`config.mk`:
```
export PLATFORM = ihp-sg13g2
export DESIGN_NAME = block_code_decoder
export DESIGN_NICKNAME = d
export VERILOG_FILES = /design/src/rtl/block_code_pkg.sv /design/src/rtl/block_code_group_acc.sv /design/src/rtl/block_code_decoder.sv
export SDC_FILE = /design/constraint.sdc
export NUM_CORES = 1
export LEC_CHECK = 0
export BUFFER_PORTS_ARGS = -buffer_cell sg13g2_buf_2
export CAP_MARGIN = 20
export CORE_ASPECT_RATIO = 1.25
export CORE_MARGIN = 20
export CORE_UTILIZATION = 55
export CTS_CLUSTER_SIZE = 6
export DETAILED_ROUTE_END_ITERATION = 10
export GPL_ROUTABILITY_DRIVEN = 0
export PLACE_DENSITY_LB_ADDON = 0.12
export REMOVE_ABC_BUFFERS = 1
export SLEW_MARGIN = 5
export SYNTH_ARGS = -nofsm -noshare
export SYNTH_HDL_FRONTEND = slang
export SYNTH_SLANG_ARGS = --single-unit
```
`constraint.sdc`:
```
create_clock -name clk -period 2.1 [get_ports clk]
set_input_delay 0.63 -clock clk [delete_from_list [all_inputs] [get_ports clk]]
set_output_delay 0.63 -clock clk [all_outputs]
set_load 0.005 [all_outputs]
```
`src/rtl/block_code_pkg.sv`:
```
// Purpose: shared types and constants for the repetition block-code decoder.
// Latency: n/a (declarations only).
// Backpressure: n/a.
package block_code_pkg;

  // Decoded bits per output beat.
  localparam int OUT_WIDTH = 16;

  // Accumulator width. The extra 5 bits hold a sum of up to 32 full-scale symbols.
  function automatic int acc_width(input int data_width);
    return data_width + 5;
  endfunction

  typedef enum logic {
    S_COLLECT = 1'b0,
    S_OUTPUT  = 1'b1
  } state_e;

endpackage

```
`src/rtl/block_code_group_acc.sv`:
```
// Purpose: signed group accumulator. It sums symbols until the count reaches L, then slices the sign.
// Latency: bit_valid_o/bit_value_o are combinational on the beat that completes a group.
// Backpressure: none; it only advances when sym_vld_i is high.
// Ports: clk, rst_n (async low); sym_vld_i/sym_dat_i accepted symbol; code_len_i is the
//        effective L for this beat; clear_i drops any partial group; bit_valid_o/bit_value_o.
module block_code_group_acc
  import block_code_pkg::*;
#(
  parameter int DATA_WIDTH = 8
) (
  input  logic                  clk,
  input  logic                  rst_n,
  input  logic                  sym_vld_i,
  input  logic [DATA_WIDTH-1:0] sym_dat_i,
  input  logic [7:0]            code_len_i,
  input  logic                  clear_i,
  output logic                  bit_valid_o,
  output logic                  bit_value_o
);

  localparam int AW = acc_width(DATA_WIDTH);

  logic signed [AW-1:0] acc_q, acc_d, sum;
  logic [7:0]           cnt_q, cnt_d, cnt_inc, len_eff;

  always_comb begin
    // L=0 behaves as L=1.
    len_eff     = (code_len_i == 8'd0) ? 8'd1 : code_len_i;
    sum         = acc_q + {{(AW-DATA_WIDTH){sym_dat_i[DATA_WIDTH-1]}}, sym_dat_i};
    cnt_inc     = cnt_q + 8'd1;
    bit_valid_o = sym_vld_i && (cnt_inc == len_eff);
    // A sum of exactly zero has a clear sign bit, so it decodes to 0.
    bit_value_o = sum[AW-1];

    acc_d = acc_q;
    cnt_d = cnt_q;
    if (clear_i) begin
      // Frame end: the completed bit (if any) is already on bit_*_o; the partial group is dropped.
      acc_d = '0;
      cnt_d = '0;
    end else if (sym_vld_i) begin
      if (bit_valid_o) begin
        acc_d = '0;
        cnt_d = '0;
      end else begin
        acc_d = sum;
        cnt_d = cnt_inc;
      end
    end
  end

  always_ff @(posedge clk or negedge rst_n) begin
    if (!rst_n) begin
      acc_q <= '0;
      cnt_q <= '0;
    end else begin
      acc_q <= acc_d;
      cnt_q <= cnt_d;
    end
  end

endmodule

```
`src/rtl/block_code_decoder.sv`:
```
// Purpose: AXI4-Stream repetition-code decoder. It turns a frame of soft symbols into one packed 16-bit beat.
// Latency: the output is valid on the cycle after the final input beat is accepted.
// Backpressure: input tready is low while the word waits; the word is held until m_axis_tready.
// Ports: clk, s_axis_aresetn (async low); code_length is latched on a frame's first beat;
//        s_axis_* soft-symbol slave; m_axis_* decoded-word master (tlast mirrors tvalid).
module block_code_decoder
  import block_code_pkg::*;
#(
  parameter int DATA_WIDTH  = 8,
  parameter int NUM_SYMBOLS = 20
) (
  input  logic                  clk,
  input  logic                  s_axis_aresetn,
  input  logic [7:0]            code_length,
  input  logic [DATA_WIDTH-1:0] s_axis_tdata,
  input  logic                  s_axis_tvalid,
  output logic                  s_axis_tready,
  input  logic                  s_axis_tlast,
  output logic [OUT_WIDTH-1:0]  m_axis_tdata,
  output logic                  m_axis_tvalid,
  output logic                  m_axis_tlast,
  input  logic                  m_axis_tready
);

  localparam int CNT_W = 6;  // frame count holds up to 32 symbols
  localparam int BIT_W = 5;  // bit index saturates at OUT_WIDTH

  state_e               state_q, state_d;
  logic                 rdy_en_q;
  logic [CNT_W-1:0]     sym_cnt_q, sym_cnt_d;
  logic [BIT_W-1:0]     bit_idx_q, bit_idx_d;
  logic [OUT_WIDTH-1:0] word_q, word_d;
  logic [7:0]           len_q, len_d;

  logic       accept, first_beat, frame_end;
  logic [7:0] len_cur;
  logic       bit_valid, bit_value;

  // rdy_en_q keeps tready low until the first edge after reset is released.
  assign s_axis_tready = rdy_en_q && (state_q == S_COLLECT);
  assign m_axis_tvalid = (state_q == S_OUTPUT);
  assign m_axis_tlast  = (state_q == S_OUTPUT);
  assign m_axis_tdata  = (state_q == S_OUTPUT) ? word_q : '0;

  assign accept     = s_axis_tvalid && s_axis_tready;
  assign first_beat = (sym_cnt_q == '0);
  // The first beat of a frame uses the live code_length. Later beats use the latched copy.
  assign len_cur    = first_beat ? code_length : len_q;
  assign frame_end  = accept &&
                      (s_axis_tlast || ((sym_cnt_q + CNT_W'(1)) == CNT_W'(NUM_SYMBOLS)));

  block_code_group_acc #(
    .DATA_WIDTH(DATA_WIDTH)
  ) u_group_acc (
    .clk        (clk),
    .rst_n      (s_axis_aresetn),
    .sym_vld_i  (accept),
    .sym_dat_i  (s_axis_tdata),
    .code_len_i (len_cur),
    .clear_i    (frame_end),
    .bit_valid_o(bit_valid),
    .bit_value_o(bit_value)
  );

  always_comb begin
    state_d   = state_q;
    sym_cnt_d = sym_cnt_q;
    bit_idx_d = bit_idx_q;
    word_d    = word_q;
    len_d     = len_q;

    case (state_q)
      S_COLLECT: begin
        if (accept) begin
          sym_cnt_d = sym_cnt_q + CNT_W'(1);
          if (first_beat) begin
            len_d = code_length;
          end
          // Bits past the sixteenth are dropped. The index saturates so it never wraps.
          if (bit_valid && (bit_idx_q < BIT_W'(OUT_WIDTH))) begin
            word_d[4'd15 - bit_idx_q[3:0]] = bit_value;
            bit_idx_d = bit_idx_q + BIT_W'(1);
          end
          if (frame_end) begin
            state_d   = S_OUTPUT;
            sym_cnt_d = '0;
            bit_idx_d = '0;
          end
        end
      end
      S_OUTPUT: begin
        if (m_axis_tready) begin
          state_d = S_COLLECT;
          word_d  = '0;
        end
      end
      default: state_d = S_COLLECT;
    endcase
  end

  always_ff @(posedge clk or negedge s_axis_aresetn) begin
    if (!s_axis_aresetn) begin
      state_q   <= S_COLLECT;
      rdy_en_q  <= 1'b0;
      sym_cnt_q <= '0;
      bit_idx_q <= '0;
      word_q    <= '0;
      len_q     <= '0;
    end else begin
      state_q   <= state_d;
      rdy_en_q  <= 1'b1;
      sym_cnt_q <= sym_cnt_d;
      bit_idx_q <= bit_idx_d;
      word_q    <= word_d;
      len_q     <= len_d;
    end
  end

endmodule

```
After elaboration in Yosys (flattened, before gate mapping)
Cells that the tools add are included.
- output and inout port bits: 19
- word-level logic and storage cells: 59
- flip-flop bits (word level): 58
- muxes and demuxes: 23
- equal/unequal tests: 5
- bitwise gates (word level): 1
- add/sub/neg operators: 5
- order comparisons: 3
- reductions and logical operators: 14
- operators with widths (operator ; count):
    16-bit 2-to-1 mux ; 4
    8-bit 2-to-1 mux ; 5
    13-bit 2-to-1 mux ; 3
    16-bit case mux with 2 select lines ; 1
    16-bit bitwise mux ; 1
    13-bit adder ; 1
    5-bit 2-to-1 mux ; 2
    8-bit by 1-bit adder with 8-bit output, second input constant ; 1
    8-bit equality test ; 1
    8-bit logical NOT ; 1
    6-bit by 1-bit adder with 6-bit output, second input constant ; 1
    6-bit by 5-bit equality test with 1-bit output, second input constant ; 1
    1-bit logical AND ; 6
    6-bit logical NOT ; 1
    6-bit 2-to-1 mux ; 1
    3-bit AND reduction ; 2
    5-bit by 1-bit adder with 5-bit output, second input constant ; 1
    4-bit by 5-bit less-than comparator with 1-bit output, second input constant ; 1
    5-bit less-than comparator, second input constant ; 1
    1-bit demux with 4-bit select ; 1
    4-bit by 1-bit greater-or-equal comparator with 1-bit output, second input constant ; 1
    1-bit 2-to-1 mux ; 4
    2-bit inequality test, second input constant ; 2
    2-bit nonzero test ; 2
    6 further kinds ; 6

Depth between registers and ports, before layout
Gate-level depths: netlist of the first run.
- depth after elaboration: 10
- gate-level depth with buffers: 12

Cells and area by module
From an unflattened synthesis of the first run, not the netlist that was laid out.
- cell total of the unflattened synthesis: 449
- area, all modules: 6825.6 µm²
- modules (own cells, without submodules) (module ; times used ; area an instance (µm²) ; cells an instance):
    block_code_decoder ; 1 ; 3893.7 ; 242
    block_code_group_acc ; 1 ; 2931.9 ; 207

Least setup slack after synthesis of the first run
Ideal clock, no wire load.
- path kind: input -> register
- start point: input port s_axis_tdata[0]
- end point: register word_q[10]
- setup slack: 0.072 ns
- cell stages on the path: 9
- library setup time: 0.117 ns
- arrival: 1.911 ns
- cell sequence: nand3_1 -> and3_1 -> a221oi_1 -> a221oi_1 -> or2_1 -> a22oi_1 -> xnor2_1 -> buf_2 -> a21o_1
- cells in the longest elaborated chain, start to end: 5
- RTL lines (item ; RTL line ; RTL):
    from (decl) ; block_code_decoder.sv:15 ; input logic [DATA_WIDTH-1:0] s_axis_tdata,
    13-bit adder ; block_code_group_acc.sv:29 ; sum = acc_q + {{(AW-DATA_WIDTH){sym_dat_i[DATA_WIDTH-1]}}, sym_dat_i};
    16-bit bitwise mux ; block_code_decoder.sv:81 ; word_d[4'd15 - bit_idx_q[3:0]] = bit_value;
    16-bit 2-to-1 mux ; block_code_decoder.sv:80 ; if (bit_valid && (bit_idx_q < BIT_W'(OUT_WIDTH))) begin
    16-bit 2-to-1 mux ; block_code_decoder.sv:74 ; if (accept) begin
    16-bit case mux with 2 select lines ; block_code_decoder.sv:72 ; case (state_q)
    to (signal assigned) ; block_code_decoder.sv:114 ; word_q <= word_d;
    to (decl) ; block_code_decoder.sv:32 ; logic [OUT_WIDTH-1:0] word_q, word_d;
Every way passes these cells. The select of a mux whose other input is x is not followed.
A chain may end at the register's enable or synchronous reset.

Worst setup path after layout of the first run
- start point: register sym_cnt_q[1]
- end point: register word_q[6]
- cells in the longest elaborated chain, start to end: 9
- RTL lines (item ; RTL line ; RTL):
    from (decl) ; block_code_decoder.sv:30 ; logic [CNT_W-1:0] sym_cnt_q, sym_cnt_d;
    from (signal assigned) ; block_code_decoder.sv:112 ; sym_cnt_q <= sym_cnt_d;
    6-bit logical NOT * ; block_code_decoder.sv:46 ; assign first_beat = (sym_cnt_q == '0);
    8-bit 2-to-1 mux * ; block_code_decoder.sv:48 ; assign len_cur = first_beat ? code_length : len_q;
    8-bit logical NOT ; block_code_group_acc.sv:28 ; len_eff = (code_len_i == 8'd0) ? 8'd1 : code_len_i;
    8-bit 2-to-1 mux * ; block_code_group_acc.sv:28 ;
    8-bit equality test * ; block_code_group_acc.sv:31 ; bit_valid_o = sym_vld_i && (cnt_inc == len_eff);
    1-bit logical AND * ; block_code_group_acc.sv:31 ;
    1-bit logical AND * ; block_code_decoder.sv:80 ;
    2-bit by 1-bit inequality test with 1-bit output (no line) * ; n/a ;
    3-bit AND reduction (no line) * ; n/a ;
Every way passes the cells marked *; elsewhere a longest branch is shown, timed or not.

==> flow_metrics.tcl, run 1 <==
set metrics [dict create \
    finalSetupViolCount 0 \
    htree_levels 4 \
    die_area_um2 24000 \
    fin_ws_ns 0.1419 \
    hpwlAfterDp_um 9778 \
    grt_pass1_wl_um 21000 \
    cts_tree "done" \
    drv_fanout 1 \
    coreArea_um2 12750 \
    dr.pass1.iters 4 \
    worst_slew_pin_slew_ns 0.3405 \
    synth_cell_type_count 34 \
    hold_path.class "reg -> reg" \
    required_ns 2.32 \
    clkSinkCount 58 \
    root_buffer "buf_4" \
    peakVddDrop_v 0.006044 \
    utilization 0.6277 \
    grt_overflow 0 \
    min_period_ns 1.958 \
    crit_path_start_kind "register" \
    cp-end-kind "register" \
    synth_most_common_cell "dfrbpq_1" \
    yosys_warnings 1 \
    r2r_end "word_q[6]" \
    ys_seq_area_frac 0.3925 \
    synth_top_cell_by_area "dfrbpq_1" \
    clock_path_buffers 2 \
    grtUsageTotal 0.07664 \
    initial_utilization 0.5676 \
    whs_ns 0.3143 \
    wl_metal4_um 296 \
    finalCritPeriodShare 0.9324 \
    violations "max-fanout violations" \
    fin_cells 557 \
    path_max_fanout 8 \
    synthTopCellsByArea "dfrbpq_1, mux2_1, o21ai_1, and2_1, a21o_1" \
    die_w_um 142.6 \
    num_rows 33 \
    crit_arrival_ns 2.18 \
    p_leak_nw 340.3 \
    synth_seq_cells 58 \
    ff2ff_setup_slack_ns 0.14 \
    die_h_um 168.3 \
    wl_metal2_um 6939 \
    synth.avg_cell_area_um2 15.11 \
    port_buffers 39 \
    synth_ff_type "dfrbpq_1" \
    wl_metal3_um 5406 \
    wirelength_um 12640 \
    critical_path_class "reg -> reg" \
    r2r-start "sym_cnt_q[1]" \
    status "complete, but fails checks" \
    routedWlPerCell_um 22.70 \
    antenna_found_initial 0 \
    cp-endpoint "word_q[6]" \
    vias 3527 \
    skew_ns 0.01126 \
    nWellTaps 0 \
    max_clock_freq_mhz 510.7 \
    slew_headroom 0.8642 \
    ys_top_cells_by_count "dfrbpq_1, o21ai_1, and2_1, nand2_1" \
    nets 574 \
    postSynthCellCount 479 \
    timing.max_cap.violations 0 \
    power_density_nw_per_um2 431.0 \
    drt_drc_violations_left 0 \
    path_clk_slew_ns 0.03 \
    clock_latency_ns 0.34 \
    cts_made_buffers 17 \
    hold_violations 0 \
    grt_max_degree 17 \
    antenna_cells 0 \
    power.total_w 0.003450 \
    ant_nets 0 \
    drtIter0Drc 164 \
    place_ws_ns -0.1842 \
    syn2layout_area_growth_pct 10.58 \
    dpl.cell_count 532 \
    drive_gt1_frac 0.1364 \
    final_max_slew_viol_count 0 \
    io-pin-count 40 \
    grt_pass1_vias 3466 \
    netlist_area_um2 7239 \
    via_per_inst 6.332 \
    synth.top_cell.area_share 0.3925 \
    hold_buffers 0 \
    crit_path_start "sym_cnt_q[1]" \
    worstRegToRegCells 10 \
]
[routing by layer]
metal | track usage | share of wire
Metal2 | 0.2021 | 0.55
Metal5 | 0 | 0
Metal3 | 0.1139 | 0.43
Metal4 | 0 | 0.023
[cell families (layout without fill, tap and decap cells)]
| kind of cell | after synthesis | after routing | synth area share |
|---|---|---|---|
| and+or+nand+nor | 216 | 216 | 0.2785 |
| muxes | 25 | 25 | 0.06291 |
| buffers and inverters | 58 | 136 | 0.07820 |
| DFF | 58 | 58 | 0.3925 |
| xor gates and xnor gates | 15 | 15 | 0.03008 |
| other | 1 | 1 | 0.001003 |
| AOI/OAI and AO/OA | 106 | 106 | 0.1569 |
[per-stage QoR]
| step | cell area (µm²) | setup TNS [ns] |
|---|---|---|
| after floorplan | 6788 | -0.06264 |
| after global placement | 7553 | -1.351 |
| after detailed placement | 7553 | -2.631 |
| after CTS | 7978 | 0 |
| after global routing | 8005 | -0.004184 |
| final | 8005 | 0 |
[power by group]
group          switching (W)  internal (W)
sequential          0.000104       0.00171
clock               0.000335      0.000582
combinational       0.000372      0.000350
total               0.000812       0.00264
[critical path, cell delays in order (launching register included)]
cell and delay, ns:
dfrbpq_1 0.23, nor4_2 0.20, buf_4 0.17, a22oi_1 0.08, nor3_1 0.20, mux2_1 0.21, a22oi_1 0.09, buf_2 0.15
and4_1 0.29, nand2_1 0.10, mux2_1 0.14
[how the worst min path moves through the flow]
stage	start	slack, ns	cells after the start	endpoint
2_1_floorplan	u_group_acc.cnt_q[6]	0.29	2	u_group_acc.cnt_q[7]
3_3_place_gp	u_group_acc.cnt_q[6]	0.31	2	u_group_acc.cnt_q[7]
3_5_place_dp	u_group_acc.cnt_q[6]	0.31	2	u_group_acc.cnt_q[7]
4_1_cts	u_group_acc.cnt_q[6]	0.32	2	u_group_acc.cnt_q[7]
5_1_grt	u_group_acc.cnt_q[6]	0.33	2	u_group_acc.cnt_q[7]
6_report	u_group_acc.cnt_q[6]	0.31	2	u_group_acc.cnt_q[7]
[cell type report]
class | count | area [µm²]
Clock inverter | 6 | 32.66
Timing Repair Buffer | 92 | 789.3
Sequential cell | 58 | 2841
Inverter | 21 | 114.3
Clock buffer | 17 | 391.9
Multi-Input combinational cell | 362 | 3828
Tie cell | 1 | 7.258
Fill cell | 671 | 4748
[state kept, by name (all words and copies together) (netlist names)]
register           cells
word_q                16
u_group_acc.cnt_q      8
sym_cnt_q              6
bit_idx_q              5
rdy_en_q               1
len_q                  8
u_group_acc.acc_q     13
m_axis_tlast           1
[layout by cell type (no fill, tap or decap), drive strengths merged, types with 11 or more instances in the layout]
cell,n
nor2b,13
nor2,20
a21o,24
nor3,20
xnor2,11
nand4,11
inv,27
a21oi,29
nand2,35
o21ai,40
nand2b,22
buf,109
dfrbpq,58
and2,38
mux2,25
nand3,15
[timing repair]
item / CTS / global route
resized for setup: 0 / 3
setup endpoints to repair: 0 / 33
setup buffers: 0 / 2
No activity file was read; power rests on OpenSTA's default activity.
==> inputs of run 2 (changes only) <==
Settings changed: CORE_UTILIZATION 55 to 56, CTS_BUF_LIST from default to sg13g2_buf_4.
==> flow_metrics.tcl, run 2 (synthesized netlist as in run 1, its figures left out) <==
set metrics [dict create \
    status "complete, but fails checks" \
    violations "max-fanout violations" \
    final_area_um2 7907 \
    worst_slew_pin_slew_ns 0.3334 \
    clock_path_buffers 2 \
    largest_reg_flops 16 \
    hold_violations 0 \
    grtUsageTotal 0.07444 \
    rsz0062_at_grt "no" \
    crit_buf_inv 5 \
    min_period_ns 1.965 \
    drv_fanout 1 \
    drtIter0Drc 172 \
    path_clk_slew_ns 0.04 \
    intPower_w 0.002346 \
    path_max_fanout 8 \
    cts_made_buffers 17 \
    htree_levels 4 \
    switching_power_w 0.0007438 \
    vias 3460 \
    finalSetupViolCount 0 \
    cts_tree "done" \
    die_area_um2 23680 \
    p_clk_frac 0.186 \
    grt_pass1_wl_um 20530 \
    final_max_slew_viol_count 0 \
    p_leak_nw 309.6 \
    ant_nets 0 \
    critical_path_class "reg -> reg" \
    slew_headroom 0.8670 \
    fin_ws_ns 0.1349 \
    top_register "word_q" \
    num_rows 32 \
    largestRegisters "word_q (16), u_group_acc.acc_q (13)" \
    nets 577 \
    antenna_cells 0 \
    critPathTopFamily "buffers and inverters" \
    utilization 0.6454 \
    clock_latency_ns 0.28 \
    max_clock_freq_mhz 508.9 \
    seqPwrFrac 0.585 \
    nWellTaps 0 \
    routedWlPerCell_um 21.94 \
    placed_cell_area_um2 7541 \
    drt_drc_violations_left 0 \
    critPathMaxStageDelay_ns 0.21 \
    drive_gt1_frac 0.1393 \
    ff2ff_setup_slack_ns 0.13 \
    timing.max_cap.violations 0 \
    power_density_nw_per_um2 390.8 \
    dr.pass1.iters 4 \
    port_buffers 39 \
    peakVddDrop_v 0.003612 \
    required_ns 2.24 \
    root_buffer "buf_4" \
    final_common_cell "dfrbpq_1" \
    cp_slowest_cell "dfrbpq_2" \
    antenna_found_initial 0 \
    initial_utilization 0.5909 \
    p_sw_frac 0.2407 \
    grt_pass1_vias 3416 \
    crit_path_start_kind "register" \
    hpwlAfterDp_um 9582 \
    io-pin-count 40 \
    syn2layout_area_growth_pct 9.223 \
    path_cells "nor4_2, buf_4, buf_1, and3_1, nor3_1, o21ai_1, a22oi_1, buf_2, buf_2, a21oi_2, buf_8, a21oi_2, o21ai_1" \
    wirelength_um 12280 \
    hold_path.class "reg -> reg" \
    place_ws_ns -0.05359 \
    finalCritPeriodShare 0.9357 \
    grt_max_degree 17 \
    die_w_um 141.7 \
    final_cell_mix "dfrbpq_1, buf_1, buf_2, o21ai_1, and2_1" \
    crit_arrival_ns 2.10 \
    coreArea_um2 12250 \
    cp-end-kind "register" \
    skew_ns 0.008655 \
    via_per_inst 6.179 \
    die_h_um 167.1 \
    clkSinkCount 58 \
    p_comb_frac 0.229 \
    power.total_w 0.003090 \
    grt_overflow 0 \
]
==> run 2: what timing repair did <==
item / 4_1_cts / 5_1_grt
gates resized for setup: 0 / 7
hold buffers: 0 / 0
setup buffers: 0 / 6
setup endpoints to repair: 0 / 25
==> run 2: worst reg2reg max path, stage by stage (launching register included) <==
cell	delay, ns
dfrbpq_2	0.21
nor4_2	0.21
buf_4	0.17
buf_1	0.10
and3_1	0.15
nor3_1	0.05
o21ai_1	0.12
a22oi_1	0.10
buf_2	0.11
buf_2	0.10
a21oi_2	0.18
buf_8	0.15
a21oi_2	0.06
o21ai_1	0.12
==> run 2: power by group through the flow <==
stage / Clock, W / Sequential [W] / Combinational, W
3_5_place_dp: 0 / 0.00183 / 0.000683
2_1_floorplan: 0 / 0.00180 / 0.000477
4_1_cts: 0.000590 / 0.00181 / 0.000687
5_1_grt: 0.000641 / 0.00183 / 0.000783
3_3_place_gp: 0 / 0.00182 / 0.000667
6_report: 0.000575 / 0.00181 / 0.000707
==> run 2: routing by layer <==
metal	wire length [µm]	share of wire	vias to the layer above	GRT usage
Metal1	-	-	1862	-
Metal2	6845	0.56	1555	0.1980
Metal3	5229	0.43	43	0.1095
Metal4	209	0.017	0	0
Metal5	0	0	-	0
==> run 2: layout make-up <==
cell class | instances | area (µm²)
clock buffers | 17 | 246.8
clock inverters | 6 | 32.66
fillers | 648 | 4344
inverters | 21 | 114.3
multi-input cells | 362 | 3830
flip-flops and latches | 58 | 2843
tie cells | 1 | 7.258
repair buffers | 95 | 832.8
==> run 2: stage by stage <==
| stage | instances | setup TNS (ns) | hold WS (ns) |
|---|---|---|---|
| 2_1_floorplan | 442 | -0.06264 | 0.2898 |
| 3_3_place_gp | 531 | -0.01363 | 0.3098 |
| 3_5_place_dp | 531 | -0.6681 | 0.3112 |
| 4_1_cts | 554 | 0 | 0.3219 |
| 5_1_grt | 560 | 0 | 0.3390 |
| 6_report | 560 | 0 | 0.3214 |
==> run 2: worst paths after layout <==
check	from	end	cells after the start
min reg2reg	len_q[0]	len_q[0]	1
max	sym_cnt_q[1]	u_group_acc.acc_q[7]	13
min	len_q[0]	len_q[0]	1
max reg2reg	sym_cnt_q[1]	u_group_acc.acc_q[7]	13
min in group asynchronous	s_axis_aresetn	u_group_acc.acc_q[7]	1
max in group asynchronous	s_axis_aresetn	sym_cnt_q[5]	3
